===== config.mk =====
export PLATFORM = ihp-sg13g2
export DESIGN_NAME = mult_issue_ctrl_flat
export DESIGN_NICKNAME = d
export VERILOG_FILES = /design/src/rtl/looper_mult_pkg.sv /design/src/rtl/mult_issue_ctrl_if.sv /design/src/rtl/mult_issue_fifo.sv /design/src/rtl/mult_issue_ctrl.sv /design/src/flat_wrapper.sv
export SDC_FILE = /design/constraint.sdc
export NUM_CORES = 1
export LEC_CHECK = 0
export BUFFER_PORTS_ARGS = -buffer_cell sg13g2_buf_2
export CAP_MARGIN = 20
export CORE_AREA = 35 35 215 218
export DETAILED_ROUTE_END_ITERATION = 10
export DIE_AREA = 0 0 250 253
export PLACE_DENSITY_LB_ADDON = 0.08
export SLEW_MARGIN = 25
export SYNTH_ARGS = -nofsm -noshare
export SYNTH_HDL_FRONTEND = slang
export SYNTH_SLANG_ARGS = --single-unit
export TNS_END_PERCENT = 1

===== constraint.sdc =====
create_clock -name clk -period 1.69 [get_ports clk]
set_clock_uncertainty 0.15 [all_clocks]
set_input_delay 0.338 -clock clk [delete_from_list [all_inputs] [get_ports clk]]
set_output_delay 0.338 -clock clk [all_outputs]
set_load 0.05 [all_outputs]

===== src/rtl/looper_mult_pkg.sv =====
// Shared types and constants for the multiplier issue controller.
package looper_mult_pkg;

  localparam int unsigned TAG_W    = 6;
  localparam int unsigned DATA_W   = 16;
  localparam int unsigned QDEPTH   = 4;
  localparam int unsigned MULT_LAT = 9;

  typedef enum logic [0:0] {
    IDLE = 1'b0,
    BUSY = 1'b1
  } state_e;

  // One queued multiply: operands plus destination tag.
  typedef struct packed {
    logic [DATA_W-1:0] op1;
    logic [DATA_W-1:0] op2;
    logic [TAG_W-1:0]  tag;
  } mult_op_t;

endpackage


===== src/rtl/mult_issue_ctrl_if.sv =====
// Bundle of the issue-queue, multiplier and writeback handshakes.
//  master : the issue controller (drives iq_ready, mult_*, wb_*, status)
//  slave  : the surrounding pipeline and multiplier
interface mult_issue_ctrl_if;
  import looper_mult_pkg::*;

  logic              iq_valid;
  logic              iq_ready;
  logic [DATA_W-1:0] iq_op1;
  logic [DATA_W-1:0] iq_op2;
  logic [TAG_W-1:0]  iq_tag;
  logic              flush;
  logic              mult_en;
  logic [DATA_W-1:0] mult_op1;
  logic [DATA_W-1:0] mult_op2;
  logic [DATA_W-1:0] mult_out;
  logic              mult_valid_wb;
  logic              wb_valid;
  logic              wb_ready;
  logic [DATA_W-1:0] wb_data;
  logic [TAG_W-1:0]  wb_tag;
  logic              busy;
  logic              err_timeout;

  modport master (
    input  iq_valid, iq_op1, iq_op2, iq_tag, flush, mult_out, mult_valid_wb, wb_ready,
    output iq_ready, mult_en, mult_op1, mult_op2, wb_valid, wb_data, wb_tag, busy, err_timeout
  );

  modport slave (
    output iq_valid, iq_op1, iq_op2, iq_tag, flush, mult_out, mult_valid_wb, wb_ready,
    input  iq_ready, mult_en, mult_op1, mult_op2, wb_valid, wb_data, wb_tag, busy, err_timeout
  );

endinterface


===== src/rtl/mult_issue_fifo.sv =====
// Pending-op FIFO with show-ahead head.
//  clr   : synchronous clear, overrides push/pop in the same cycle
//  push  : write din (ignored when full)
//  pop   : drop the head (ignored when empty)
//  head  : current head entry, valid whenever empty=0
//  full / empty : occupancy flags
module mult_issue_fifo
  import looper_mult_pkg::*;
#(
  parameter int unsigned DEPTH = QDEPTH
) (
  input  logic     clk,
  input  logic     rst_n,
  input  logic     clr,
  input  logic     push,
  input  mult_op_t din,
  input  logic     pop,
  output mult_op_t head,
  output logic     full,
  output logic     empty
);

  localparam int unsigned PTR_W = $clog2(DEPTH);
  localparam int unsigned CNT_W = PTR_W + 1;

  mult_op_t         mem [DEPTH];
  logic [PTR_W-1:0] wr_ptr_q;
  logic [PTR_W-1:0] rd_ptr_q;
  logic [CNT_W-1:0] count_q;
  logic             push_ok;
  logic             pop_ok;

  assign full    = (count_q == CNT_W'(DEPTH));
  assign empty   = (count_q == '0);
  assign push_ok = push & ~full & ~clr;
  assign pop_ok  = pop & ~empty & ~clr;
  assign head    = mem[rd_ptr_q];

  // Pointers wrap naturally because DEPTH is a power of two.
  always_ff @(posedge clk or negedge rst_n) begin
    if (!rst_n) begin
      wr_ptr_q <= '0;
      rd_ptr_q <= '0;
      count_q  <= '0;
    end else if (clr) begin
      wr_ptr_q <= '0;
      rd_ptr_q <= '0;
      count_q  <= '0;
    end else begin
      if (push_ok) wr_ptr_q <= wr_ptr_q + PTR_W'(1);
      if (pop_ok)  rd_ptr_q <= rd_ptr_q + PTR_W'(1);
      case ({push_ok, pop_ok})
        2'b10:   count_q <= count_q + CNT_W'(1);
        2'b01:   count_q <= count_q - CNT_W'(1);
        default: count_q <= count_q;
      endcase
    end
  end

  // Storage needs no reset; occupancy is tracked by the pointers.
  always_ff @(posedge clk) begin
    if (push_ok) mem[wr_ptr_q] <= din;
  end

endmodule


===== src/rtl/mult_issue_ctrl.sv =====
// Issue controller for the radix-4 Booth multiplier.
// Queues tagged ops, launches one at a time with a single-cycle mult_en,
// and returns each result with its tag on a valid/ready writeback port.
//  clk, rst_n : clock, asynchronous active-low reset
//  bus        : issue queue in, multiplier start/result, writeback out,
//               busy and sticky err_timeout status
module mult_issue_ctrl
  import looper_mult_pkg::*;
(
  input  logic               clk,
  input  logic               rst_n,
  mult_issue_ctrl_if.master  bus
);

  localparam int unsigned WDOG_MAX = MULT_LAT + 2;
  localparam int unsigned WDOG_W   = $clog2(WDOG_MAX + 1);

  state_e            state_q, state_d;
  logic              kill_q, kill_d;
  logic [WDOG_W-1:0] wdog_q, wdog_d;
  logic [TAG_W-1:0]  inflight_tag_q, inflight_tag_d;
  logic              wb_valid_q, wb_valid_d;
  logic [DATA_W-1:0] wb_data_q, wb_data_d;
  logic [TAG_W-1:0]  wb_tag_q, wb_tag_d;
  logic              err_q, err_d;

  logic              fifo_full;
  logic              fifo_empty;
  logic              push_c;
  logic              pop_c;
  logic              mult_en_c;
  mult_op_t          push_op;
  mult_op_t          head_op;

  assign push_c  = bus.iq_valid & ~fifo_full;
  assign push_op = '{op1: bus.iq_op1, op2: bus.iq_op2, tag: bus.iq_tag};

  mult_issue_fifo #(.DEPTH(QDEPTH)) u_fifo (
    .clk   (clk),
    .rst_n (rst_n),
    .clr   (bus.flush),
    .push  (push_c),
    .din   (push_op),
    .pop   (pop_c),
    .head  (head_op),
    .full  (fifo_full),
    .empty (fifo_empty)
  );

  // State and datapath registers.
  always_ff @(posedge clk or negedge rst_n) begin
    if (!rst_n) begin
      state_q        <= IDLE;
      kill_q         <= 1'b0;
      wdog_q         <= '0;
      inflight_tag_q <= '0;
      wb_valid_q     <= 1'b0;
      wb_data_q      <= '0;
      wb_tag_q       <= '0;
      err_q          <= 1'b0;
    end else begin
      state_q        <= state_d;
      kill_q         <= kill_d;
      wdog_q         <= wdog_d;
      inflight_tag_q <= inflight_tag_d;
      wb_valid_q     <= wb_valid_d;
      wb_data_q      <= wb_data_d;
      wb_tag_q       <= wb_tag_d;
      err_q          <= err_d;
    end
  end

  // Next-state, issue and result-buffer logic.
  always_comb begin
    state_d        = state_q;
    kill_d         = kill_q;
    wdog_d         = wdog_q;
    inflight_tag_d = inflight_tag_q;
    wb_valid_d     = wb_valid_q;
    wb_data_d      = wb_data_q;
    wb_tag_d       = wb_tag_q;
    err_d          = err_q;
    mult_en_c      = 1'b0;
    pop_c          = 1'b0;

    if (wb_valid_q && bus.wb_ready) wb_valid_d = 1'b0;
    if (bus.flush)                  wb_valid_d = 1'b0;

    case (state_q)
      IDLE: begin
        // Only issue if the result buffer will be free when this op returns.
        if (!fifo_empty && !bus.flush && (!wb_valid_q || bus.wb_ready)) begin
          mult_en_c      = 1'b1;
          pop_c          = 1'b1;
          inflight_tag_d = head_op.tag;
          wdog_d         = '0;
          state_d        = BUSY;
        end
      end
      BUSY: begin
        if (wdog_q != WDOG_W'(WDOG_MAX)) wdog_d = wdog_q + WDOG_W'(1);
        if (bus.mult_valid_wb) begin
          state_d = IDLE;
          if (!kill_q && !bus.flush) begin
            wb_valid_d = 1'b1;
            wb_data_d  = bus.mult_out;
            wb_tag_d   = inflight_tag_q;
          end else begin
            kill_d = 1'b0;
          end
        end else begin
          if (bus.flush) kill_d = 1'b1;
          // wdog holds k-1 in BUSY cycle k, so the flag rises in cycle MULT_LAT+2.
          if (wdog_q == WDOG_W'(MULT_LAT)) err_d = 1'b1;
        end
      end
      default: state_d = IDLE;
    endcase
  end

  assign bus.iq_ready    = ~fifo_full;
  assign bus.mult_en     = mult_en_c;
  assign bus.mult_op1    = head_op.op1;
  assign bus.mult_op2    = head_op.op2;
  assign bus.wb_valid    = wb_valid_q;
  assign bus.wb_data     = wb_data_q;
  assign bus.wb_tag      = wb_tag_q;
  assign bus.err_timeout = err_q;
  assign bus.busy        = (state_q == BUSY) | ~fifo_empty | wb_valid_q;

endmodule

===== src/flat_wrapper.sv =====
// flat-port wrapper written by rule: the top's interface ports become plain ports
module mult_issue_ctrl_flat import looper_mult_pkg::*;
  (clk, rst_n, bus_iq_valid, bus_iq_op1, bus_iq_op2, bus_iq_tag, bus_flush, bus_mult_out, bus_mult_valid_wb, bus_wb_ready, bus_iq_ready, bus_mult_en, bus_mult_op1, bus_mult_op2, bus_wb_valid, bus_wb_data, bus_wb_tag, bus_busy, bus_err_timeout);
  mult_issue_ctrl_if bus_i ();
  input  logic clk;
  input  logic rst_n;
  input wire logic [$bits(bus_i.iq_valid)-1:0] bus_iq_valid;
  input wire logic [$bits(bus_i.iq_op1)-1:0] bus_iq_op1;
  input wire logic [$bits(bus_i.iq_op2)-1:0] bus_iq_op2;
  input wire logic [$bits(bus_i.iq_tag)-1:0] bus_iq_tag;
  input wire logic [$bits(bus_i.flush)-1:0] bus_flush;
  input wire logic [$bits(bus_i.mult_out)-1:0] bus_mult_out;
  input wire logic [$bits(bus_i.mult_valid_wb)-1:0] bus_mult_valid_wb;
  input wire logic [$bits(bus_i.wb_ready)-1:0] bus_wb_ready;
  output wire logic [$bits(bus_i.iq_ready)-1:0] bus_iq_ready;
  output wire logic [$bits(bus_i.mult_en)-1:0] bus_mult_en;
  output wire logic [$bits(bus_i.mult_op1)-1:0] bus_mult_op1;
  output wire logic [$bits(bus_i.mult_op2)-1:0] bus_mult_op2;
  output wire logic [$bits(bus_i.wb_valid)-1:0] bus_wb_valid;
  output wire logic [$bits(bus_i.wb_data)-1:0] bus_wb_data;
  output wire logic [$bits(bus_i.wb_tag)-1:0] bus_wb_tag;
  output wire logic [$bits(bus_i.busy)-1:0] bus_busy;
  output wire logic [$bits(bus_i.err_timeout)-1:0] bus_err_timeout;
  assign bus_i.iq_valid = bus_iq_valid;
  assign bus_i.iq_op1 = bus_iq_op1;
  assign bus_i.iq_op2 = bus_iq_op2;
  assign bus_i.iq_tag = bus_iq_tag;
  assign bus_i.flush = bus_flush;
  assign bus_i.mult_out = bus_mult_out;
  assign bus_i.mult_valid_wb = bus_mult_valid_wb;
  assign bus_i.wb_ready = bus_wb_ready;
  assign bus_iq_ready = bus_i.iq_ready;
  assign bus_mult_en = bus_i.mult_en;
  assign bus_mult_op1 = bus_i.mult_op1;
  assign bus_mult_op2 = bus_i.mult_op2;
  assign bus_wb_valid = bus_i.wb_valid;
  assign bus_wb_data = bus_i.wb_data;
  assign bus_wb_tag = bus_i.wb_tag;
  assign bus_busy = bus_i.busy;
  assign bus_err_timeout = bus_i.err_timeout;
  mult_issue_ctrl u_core (.clk(clk), .rst_n(rst_n), .bus(bus_i));
endmodule

==> flow_summary.ini, run 1 <==
[run_status]
status = finished, violations left
violations = max-fanout violations

[drt]
ant_nets = 0
drt-wirelength-per-cell_microns = 31.69
first_iter_violations = 243
drcViolationCount = 0
wl_mm = 28.40
via_per_inst = 5.748
first_pass_iters = 4
num_vias = 5150

[floorplanning]
core_sq_mm = 0.03189
floorplan.initialDensity = 0.4996
taps = 0
dieArea_sq_mm = 0.06325
rows = 47
die_w_microns = 250
ioPinCount = 119
die_h_microns = 253

[sta]
period_minus_slack_ns = 1.644
rsz0062_at_grt = yes
tightest_slew_ns = 0.2352
finalHoldViolations = 0
slew-limit-headroom = 0.9062
slew_violations = 0
finalSetupTns_ns = 0
setup_violations = 0
post-route-period-util = 0.9726
fin_ws_ns = 0.04623
max_freq_mhz = 608.4
drv_fanout = 1

[cts]
cts_root_buffer = buf_8
clock_latency_ns = 0.37
numCtsBuffers = 49
cts.sinks = 195
cts_tree = done
clk_path_buf_depth = 3
htreeDepth = 5
clk_pin_slew_worst_paths_ns = 0.03

[cells_and_area]
antenna_cells = 0
drive_above_1_share = 0.2433
area_growth_pct = 25.81
stdcell_area_sq_mm = 0.02005
num-nets-final = 955

[setup_path]
end_kind = output port
crit_type = flip-flop to output port
critPathLaunch = u_core.u_fifo.rd_ptr_q[0]$_DFFE_PN0P_
start_kind = flip-flop
ff2ff_setup_slack_ns = 0.24
crit_slowest_cell = mux4_1
crit_chain = buf_16 > buf_8 > mux4_1 > buf_4
r2r_end = u_core.u_fifo.mem[2][20]$_DFFE_PP_
cp.arrival_ns = 1.16
cp.required_ns = 1.20
r2r_cells = 6
cp-endpoint = bus_mult_op1[0]
timing.rr.start = u_core.u_fifo.count_q[1]$_DFFE_PN0P_
max_stage_delay_ns = 0.26
crit_fanout = 8

[logic_synthesis]
syn_area_sq_mm = 0.01593
yosysTopAreaCellShare = 0.5995
syn_avg_cell_area_sq_um = 28.10
yosysSeqAreaShare = 0.5995
synth.area.top_cells = dfrbpq_1 60%, mux2_1 21%, mux4_1 9.1%
ys_types = 35
syn_inst = 567
ys_ff_latch = 195
synth.most_common_cell = dfrbpq_1
synth_common_cells = 195 x dfrbpq_1, 181 x mux2_1, 40 x buf_1
synth_warnings = 1
synth_top_area_cell = dfrbpq_1
synth_flop_cell = dfrbpq_1

[global_routing]
grt_max_degree = 17
grtUsageTotal = 0.05887
antenna_found_initial = 0
grt_pass1_vias = 5780
grt_pass1_wl_mm = 42.59
grt_overflow = 0

[placement]
port_buffers = 118
place_congestion = 0.5584
dp.final_hpwl_mm = 21.47
post-place-ws_ns = 0.1103
post_dp_cell_area_sq_mm = 0.01793

[power]
powerDensity_mw_per_mm2 = 787.6
ir_drop_uv = 6143
p_leak_nw = 909.3

[worst_hold_path]
min_from = bus_mult_out[7]
hp-class = input port to flip-flop

[run]
cap_violations = 0
==> how the worst min path moves through the flow <==
stage	endpoint	slack [ns]	cells after the start
detailed placement	u_core.kill_q$_DFFE_PN0P_	0.13	2
floorplan	u_core.kill_q$_DFFE_PN0P_	0.11	2
finish	u_core.bus.wb_data[7]$_DFFE_PN0P_	0.02	2
global route	u_core.u_fifo.mem[1][33]$_DFFE_PP_	0.0007	2
global placement	u_core.kill_q$_DFFE_PN0P_	0.12	2
CTS	u_core.bus.wb_data[0]$_DFFE_PN0P_	0.0006	2
==> worst max-delay path: cells and delay by family (launching register included) <==
kind	cells	cell delay [ns]
buf+inv	3	0.32
flops	1	0.20
mux	1	0.26
==> registers in the layout, summed over array words and instances (netlist names) <==
signal                  cells
u_core.state_q              1
u_core.bus.wb_valid         1
u_core.wdog_q               4
u_core.kill_q               1
u_core.u_fifo.rd_ptr_q      2
u_core.inflight_tag_q       6
u_core.bus.wb_tag           6
u_core.u_fifo.count_q       3
u_core.bus.err_timeout      1
u_core.u_fifo.wr_ptr_q      2
u_core.bus.wb_data         16
u_core.u_fifo.mem         152
==> stage by stage <==
stage / hold slack (ns) / cells / power (mW) / util
5_1_grt: 0.0006965 / 896 / 16.35 / 0.6286
4_1_cts: 0.0005964 / 890 / 15.84 / 0.6224
2_1_floorplan: 0.1113 / 718 / 10.72 / -
6_report: 0.01964 / 896 / 15.79 / 0.6286
3_5_place_dp: 0.1303 / 823 / 11.54 / 0.5621
3_3_place_gp: 0.1211 / 823 / 11.45 / 0.5621
==> kinds of logic (layout without fill, tap and decap cells) <==
| group | Yosys count | after routing | synth area share |
|---|---|---|---|
| xor gates and xnor gates | 4 | 4 | 0.003644 |
| DFF | 195 | 195 | 0.5995 |
| muxes | 219 | 219 | 0.2970 |
| and+or+nand+nor | 55 | 55 | 0.03268 |
| AOI/OAI and AO/OA | 16 | 16 | 0.01059 |
| other | 1 | 152 | 0.0004555 |
| buffers and inverters | 77 | 255 | 0.05614 |
==> power breakdown <==
part | switching [mW] | internal [mW]
sequential | 0.509 | 8.16
combinational | 1.50 | 1.46
clock | 1.36 | 2.81
total | 3.36 | 12.4
==> layout make-up <==
cell class                      count  area [sq um]
Clock buffer                       49          1504
Clock inverter                      3         16.33
Fill cell                        1462         11850
Inverter                            5         27.22
Multi-Input combinational cell    294          5487
Sequential cell                   195          9556
Tie cell                          152          1103
Timing Repair Buffer              198          2353
==> routing by layer <==
| metal | global-route usage | up-vias | wire length [microns] |
|---|---|---|---|
| Metal5 | 0 | - | 0 |
| Metal3 | 0.1011 | 39 | 13500 |
| Metal2 | 0.1365 | 2382 | 14690 |
| Metal1 | - | 2729 | - |
| Metal4 | 0.0009362 | 0 | 202 |
==> timing repair <==
item,4_1_cts,5_1_grt
resized for setup,25,21
endpoints found under the setup margin,32,33
pin swaps,0,0
hold buffers,14,3
endpoints found under the hold margin,15,3
setup buffers,1,3
gates cloned,0,0
==> cell usage in the layout (no fill, tap or decap), types with 6 or more instances in the layout <==
| master | instances |
|---|---|
| nor2_1 | 13 |
| o21ai_1 | 6 |
| buf_4 | 39 |
| nand2_1 | 6 |
| nand2b_1 | 7 |
| buf_8 | 46 |
| mux2_1 | 181 |
| dfrbpq_1 | 193 |
| inv_1 | 8 |
| tiehi | 152 |
| dlygate4sd3_1 | 17 |
| buf_2 | 105 |
| buf_16 | 18 |
| mux4_1 | 38 |
| buf_1 | 22 |
Note: power is estimated with default switching activity, not from simulation.
==> run 2, diff against run 1 <==
Clock period 1.69 ns to 1.6 ns, I/O delays scaled along.
==> flow_summary.ini, run 2 (synthesis gave the netlist of run 1 again) <==
[floorplanning]
die_w_microns = 250
dieArea_sq_mm = 0.06325
floorplan.initialDensity = 0.4996
die_h_microns = 253
rows = 47
core_sq_mm = 0.03189
ioPinCount = 119
taps = 0

[sta]
slew_violations = 0
drv_fanout = 1
setup_violations = 4
period_minus_slack_ns = 1.612
fin_ws_ns = -0.01231
tightest_slew_ns = 0.3470
rsz0062_at_grt = yes
max_freq_mhz = 620.2
finalHoldViolations = 0
slew-limit-headroom = 0.8616
post-route-period-util = 1.008
hold_ws_ns = 0.02105
finalSetupTns_ns = -0.02871

[setup_path]
timing.rr.start = u_core.u_fifo.count_q[1]$_DFFE_PN0P_
cp.required_ns = 1.13
crit_slowest_cell = dfrbpq_2
crit_fanout = 8
cp.arrival_ns = 1.14
critPathLaunch = u_core.u_fifo.rd_ptr_q[1]$_DFFE_PN0P_
max_stage_delay_ns = 0.24
start_kind = flip-flop
end_kind = output port
cpLargestDelayFamily = buffers and inverters
crit_chain = buf_2 > mux4_1 > buf_4
critical_path_buf_inv_count = 2
crit_type = flip-flop to output port

[cells_and_area]
num-nets-final = 983
area_growth_pct = 29.09
largest_register_ffs = 152
drive_above_1_share = 0.2392
fillers = 1387
final_common_cell = dfrbpq_1
layoutNonFillerInstCount = 924
top_register = u_core.u_fifo.mem
antenna_cells = 0
stdcell_area_sq_mm = 0.02057
layout_common_cells = 193 x dfrbpq_1, 181 x mux2_1, 152 x tiehi

[cts]
cts_tree = done
htreeDepth = 5
cts.sinks = 195
clk_pin_slew_worst_paths_ns = 0.03
clk_path_buf_depth = 3
numCtsBuffers = 49
cts_root_buffer = buf_8
clock_latency_ns = 0.37

[drt]
drcViolationCount = 0
via_per_inst = 5.579
drt-wirelength-per-cell_microns = 31.09
wl_mm = 28.73
num_vias = 5155
first_pass_iters = 4
ant_nets = 0
first_iter_violations = 242

[global_routing]
grt_pass1_vias = 5739
grt_pass1_wl_mm = 42.50
antenna_found_initial = 0
grt_max_degree = 17
grt_overflow = 0
grtUsageTotal = 0.05882

[run_status]
status = finished, violations left
violations = max-fanout violations, negative setup slack

[worst_hold_path]
hp-class = input port to flip-flop
min_from = bus_iq_op2[6]

[placement]
dp.final_hpwl_mm = 21.81
post_dp_cell_area_sq_mm = 0.01792
port_buffers = 118
place_congestion = 0.5476
dpl.cell_count = 824
post-place-ws_ns = 0.06447

[power]
powerDensity_mw_per_mm2 = 815.0
ir_drop_uv = 8837
p_leak_nw = 895.6

[run]
cap_violations = 0
[run 2: path summary, 6_finish.rpt]
path                                                         end  slack, ns  cells past startpoint
max                                              bus_mult_op2[1]      -0.01                      3
min in group asynchronous  u_core.u_fifo.rd_ptr_q[1]$_DFFE_PN0P_       0.05                      1
min                           u_core.u_fifo.mem[3][12]$_DFFE_PP_       0.02                      2
max in group asynchronous       u_core.bus.wb_tag[1]$_DFFE_PN0P_       0.88                      3
min reg2reg                            u_core.kill_q$_DFFE_PN0P_       0.14                      2
max reg2reg                   u_core.u_fifo.mem[2][26]$_DFFE_PP_       0.13                      6
[run 2: per-stage QoR]
stage	util	total power [mW]
4_1_cts	0.6389	16.84
3_5_place_dp	0.5620	12.18
3_3_place_gp	0.5620	12.08
6_report	0.6450	16.77
5_1_grt	0.6450	17.35
2_1_floorplan	-	11.32
[run 2: per-layer routing]
layer / track usage / up-vias / routed length, microns
Metal3: 0.09930 / 34 / 13380
Metal2: 0.1395 / 2332 / 15210
Metal1: - / 2789 / -
Metal4: 0 / 0 / 137
Metal5: 0 / - / 0
[run 2: final cells by class]
cell class                      count  area (sq um)  area share
Clock buffer                       49          1504     0.07312
Clock inverter                      3         16.33   0.0007939
Inverter                            5         27.22    0.001323
Multi-Input combinational cell    294          5490      0.2669
Sequential cell                   195          9556      0.4646
Tie cell                          152          1103     0.05363
Timing Repair Buffer              226          2872      0.1396
[run 2: where the power goes]
part / switching (mW) / internal, mW
logic: 1.59 / 1.61
clock network: 1.44 / 2.97
registers: 0.533 / 8.61
[run 2: what timing repair did]
action | 4_1_cts | 5_1_grt
setup buffers | 3 | 0
gates resized for setup | 46 | 6
setup endpoints to repair | 34 | 33
hold endpoints to repair | 63 | 12
hold buffers | 37 | 8
==> run 3, diff against run 2 <==
Settings changed: ABC_AREA set to 1, CORE_AREA 35 35 215 218 to 35 35 217 220, DIE_AREA 0 0 250 253 to 0 0 252 255.
==> flow_summary.ini, run 3 <==
[drt]
ant_nets = 0
num_vias = 7025
first_iter_violations = 348
via_per_inst = 5.294
wl_mm = 31.30
first_pass_iters = 5
drt-wirelength-per-cell_microns = 23.58
drcViolationCount = 0

[logic_synthesis]
syn_inst = 960
syn_area_sq_mm = 0.01626
synth.most_common_cell = nand2_1
synth-simple-area-share = 0.1303
synth_compound_area_frac = 0.1712
synth_warnings = 1
synth_common_cells = 247 x nand2_1, 195 x dfrbpq_1, 191 x o21ai_1
yosysTopAreaCellShare = 0.5877
synth.area.top_cells = dfrbpq_1 59%, nand2_1 11%, o21ai_1 11%
synth_xor_area_frac = 0.0008930
ys_ff_latch = 195
ys_types = 26
syn_avg_cell_area_sq_um = 16.93
synth_flop_cell = dfrbpq_1
synthMuxAreaShare = 0.01786
yosysSeqAreaShare = 0.5877
synth_comb_area_leader = compound AO/OA/AOI/OAI gates
synth_top_area_cell = dfrbpq_1

[run_status]
status = finished, violations left
violations = max-fanout violations, negative setup slack

[cells_and_area]
drive_above_1_share = 0.1854
fillers = 1692
final_common_cell = nand2_1
layout_common_cells = 239 x nand2_1, 193 x dfrbpq_1, 191 x o21ai_1
utilization = 0.6407
antenna_cells = 0
layoutNonFillerInstCount = 1327
largest_register_ffs = 152
num-nets-final = 1386
top_register = u_core.u_fifo.mem
area_growth_pct = 30.09

[floorplanning]
die_w_microns = 252
taps = 0
rows = 48
die_h_microns = 255
ioPinCount = 119
core_sq_mm = 0.03301
dieArea_sq_mm = 0.06426
floorplan.initialDensity = 0.4925

[sta]
finalHoldViolations = 0
rsz0062_at_grt = yes
max_freq_mhz = 601.1
slew_violations = 0
post-route-period-util = 1.040
slew-limit-headroom = 0.9049
setup_violations = 30
tightest_slew_ns = 0.2385
drv_fanout = 1
fin_ws_ns = -0.06359
period_minus_slack_ns = 1.664

[setup_path]
crit_slowest_cell = dfrbpq_2
r2r_cells = 12
path_depth = 5
cp.arrival_ns = 1.19
r2r_end = u_core.u_fifo.mem[3][22]$_DFFE_PP_
start_kind = flip-flop
cpLargestDelayFamily = buffers and inverters
crit_type = flip-flop to output port
timing.rr.start = u_core.u_fifo.count_q[0]$_DFFE_PN0P_
crit_chain = buf_8 > buf_4 > a21oi_1 > a22oi_1 > buf_8
cp_common_cell = buf_8
end_kind = output port
critical_path_buf_inv_count = 3
max_stage_delay_ns = 0.24
cp.required_ns = 1.13
ff2ff_setup_slack_ns = 0.14
crit_fanout = 7

[cts]
clock_latency_ns = 0.37
clk_path_buf_depth = 3
cts.sinks = 195
numCtsBuffers = 49
clk_pin_slew_worst_paths_ns = 0.03
cts_root_buffer = buf_8
cts_tree = done
htreeDepth = 5

[placement]
dp.final_hpwl_mm = 23.75
place_congestion = 0.5297
port_buffers = 118
post-place-ws_ns = -0.07558
dpl.cell_count = 1253

[worst_hold_path]
min_from = bus_iq_op1[9]
holdPathStages = 3
hp-class = input port to flip-flop
holdPathEnd = u_core.u_fifo.mem[1][31]$_DFFE_PP_

[global_routing]
grt_max_degree = 17
antenna_found_initial = 0
use_metal4 = 0
grt_pass1_wl_mm = 48.61
grtUsagemetal2 = 0.1503
grt_use_metal3 = 0.1099
grt_overflow = 0
grt.busiest_layer = Metal2
grt_pass1_vias = 7412
grtUsageTotal = 0.06405

[run]
cap_violations = 0

[power]
p_comb_frac = 0.278
ir_drop_uv = 56370
p_sw_mw = 5.291
p_leak_nw = 893.4
p_int_mw = 14.66
swShare = 0.2651
powerDensity_mw_per_mm2 = 943.7
clkPwrFrac = 0.222
p_seq_frac = 0.500
[run 3: changes by cell type in the layout (fill, tap and decap cells not counted), moves of 9 or more]
cell | previous run | this run
buf_1 | 20 | 68
buf_4 | 43 | 17
inv_1 | 8 | 66
dlygate4sd3_1 | 45 | 21
buf_8 | 46 | 80
o21ai_1 | 6 | 191
a22oi_1 | 0 | 32
mux4_1 | 38 | 0
mux2_1 | 181 | 16
a21oi_1 | 5 | 70
nand2_1 | 6 | 239
nand2_2 | 1 | 10
[run 3: worst max path at each step]
stage	to	start
3_3_place_gp	u_core.u_fifo.mem[1][22]$_DFFE_PP_	bus_flush
5_1_grt	bus_mult_op1[0]	u_core.u_fifo.rd_ptr_q[0]$_DFFE_PN0P_
3_5_place_dp	u_core.u_fifo.mem[3][22]$_DFFE_PP_	bus_flush
6_report	bus_mult_op2[13]	u_core.u_fifo.rd_ptr_q[0]$_DFFE_PN0P_
4_1_cts	bus_mult_op1[0]	u_core.u_fifo.rd_ptr_q[0]$_DFFE_PN0P_
2_1_floorplan	bus_mult_op1[10]	u_core.u_fifo.rd_ptr_q[1]$_DFFE_PN0P_
[run 3: kinds of logic after synthesis]
group,after synthesis
xor gates and xnor gates,1
muxes,16
other,1
and+or+nand+nor,284
buffers and inverters,163
AOI/OAI and AO/OA,300
DFF,195
[run 3: metrics by stage]
stage / TNS (ns) / total power [mW] / cell area, sq um / hold WS, ns
after floorplan: 0 / 13.22 / 17350 / 0.1165
after global placement: 0 / 14.46 / 18320 / 0.1258
after detailed placement: -0.3330 / 14.55 / 18330 / 0.1293
after CTS: -2.302 / 19.87 / 20950 / 0.01460
after global routing: -4.387 / 20.88 / 21150 / 0.005605
final: -0.8761 / 19.96 / 21150 / 0.03753
[run 3: area by class of cell]
class	count	area (sq um)	share of cell area
clock buffer	49	1504	0.07113
clock inverter	3	16.33	0.0007722
inverter	66	372.0	0.01759
multi-input combinational	601	5278	0.2496
sequential	195	9556	0.4519
tie	152	1103	0.05217
timing repair buffer	261	3317	0.1568
[run 3: power groups by stage]
stage / clock, mW / sequential (mW) / combinational [mW]
after global routing: 4.69 / 10.1 / 6.04
after CTS: 4.49 / 9.98 / 5.40
after floorplan: 0 / 10.3 / 2.96
after global placement: 0 / 10.0 / 4.47
after detailed placement: 0 / 10.0 / 4.53
final: 4.43 / 9.98 / 5.55
[run 3: tightest hold or removal path, stage by stage]
cell and delay, ns:
buf_2 0.06, inv_1 0.08, o21ai_1 0.07
[run 3: metal layers]
metal | routed length [microns] | part of all wire | vias up
Metal5 | 0 | 0 | -
Metal4 | 215 | 0.0069 | 0
Metal3 | 14550 | 0.46 | 50
Metal2 | 16530 | 0.53 | 3094
Metal1 | - | - | 3881
[run 3: what timing repair did]
item,4_1_cts,5_1_grt
pin swaps,19,21
endpoints found under the hold margin,23,0
hold buffers,21,0
gates resized for setup,118,28
setup endpoints to repair,38,39
setup buffers,1,0
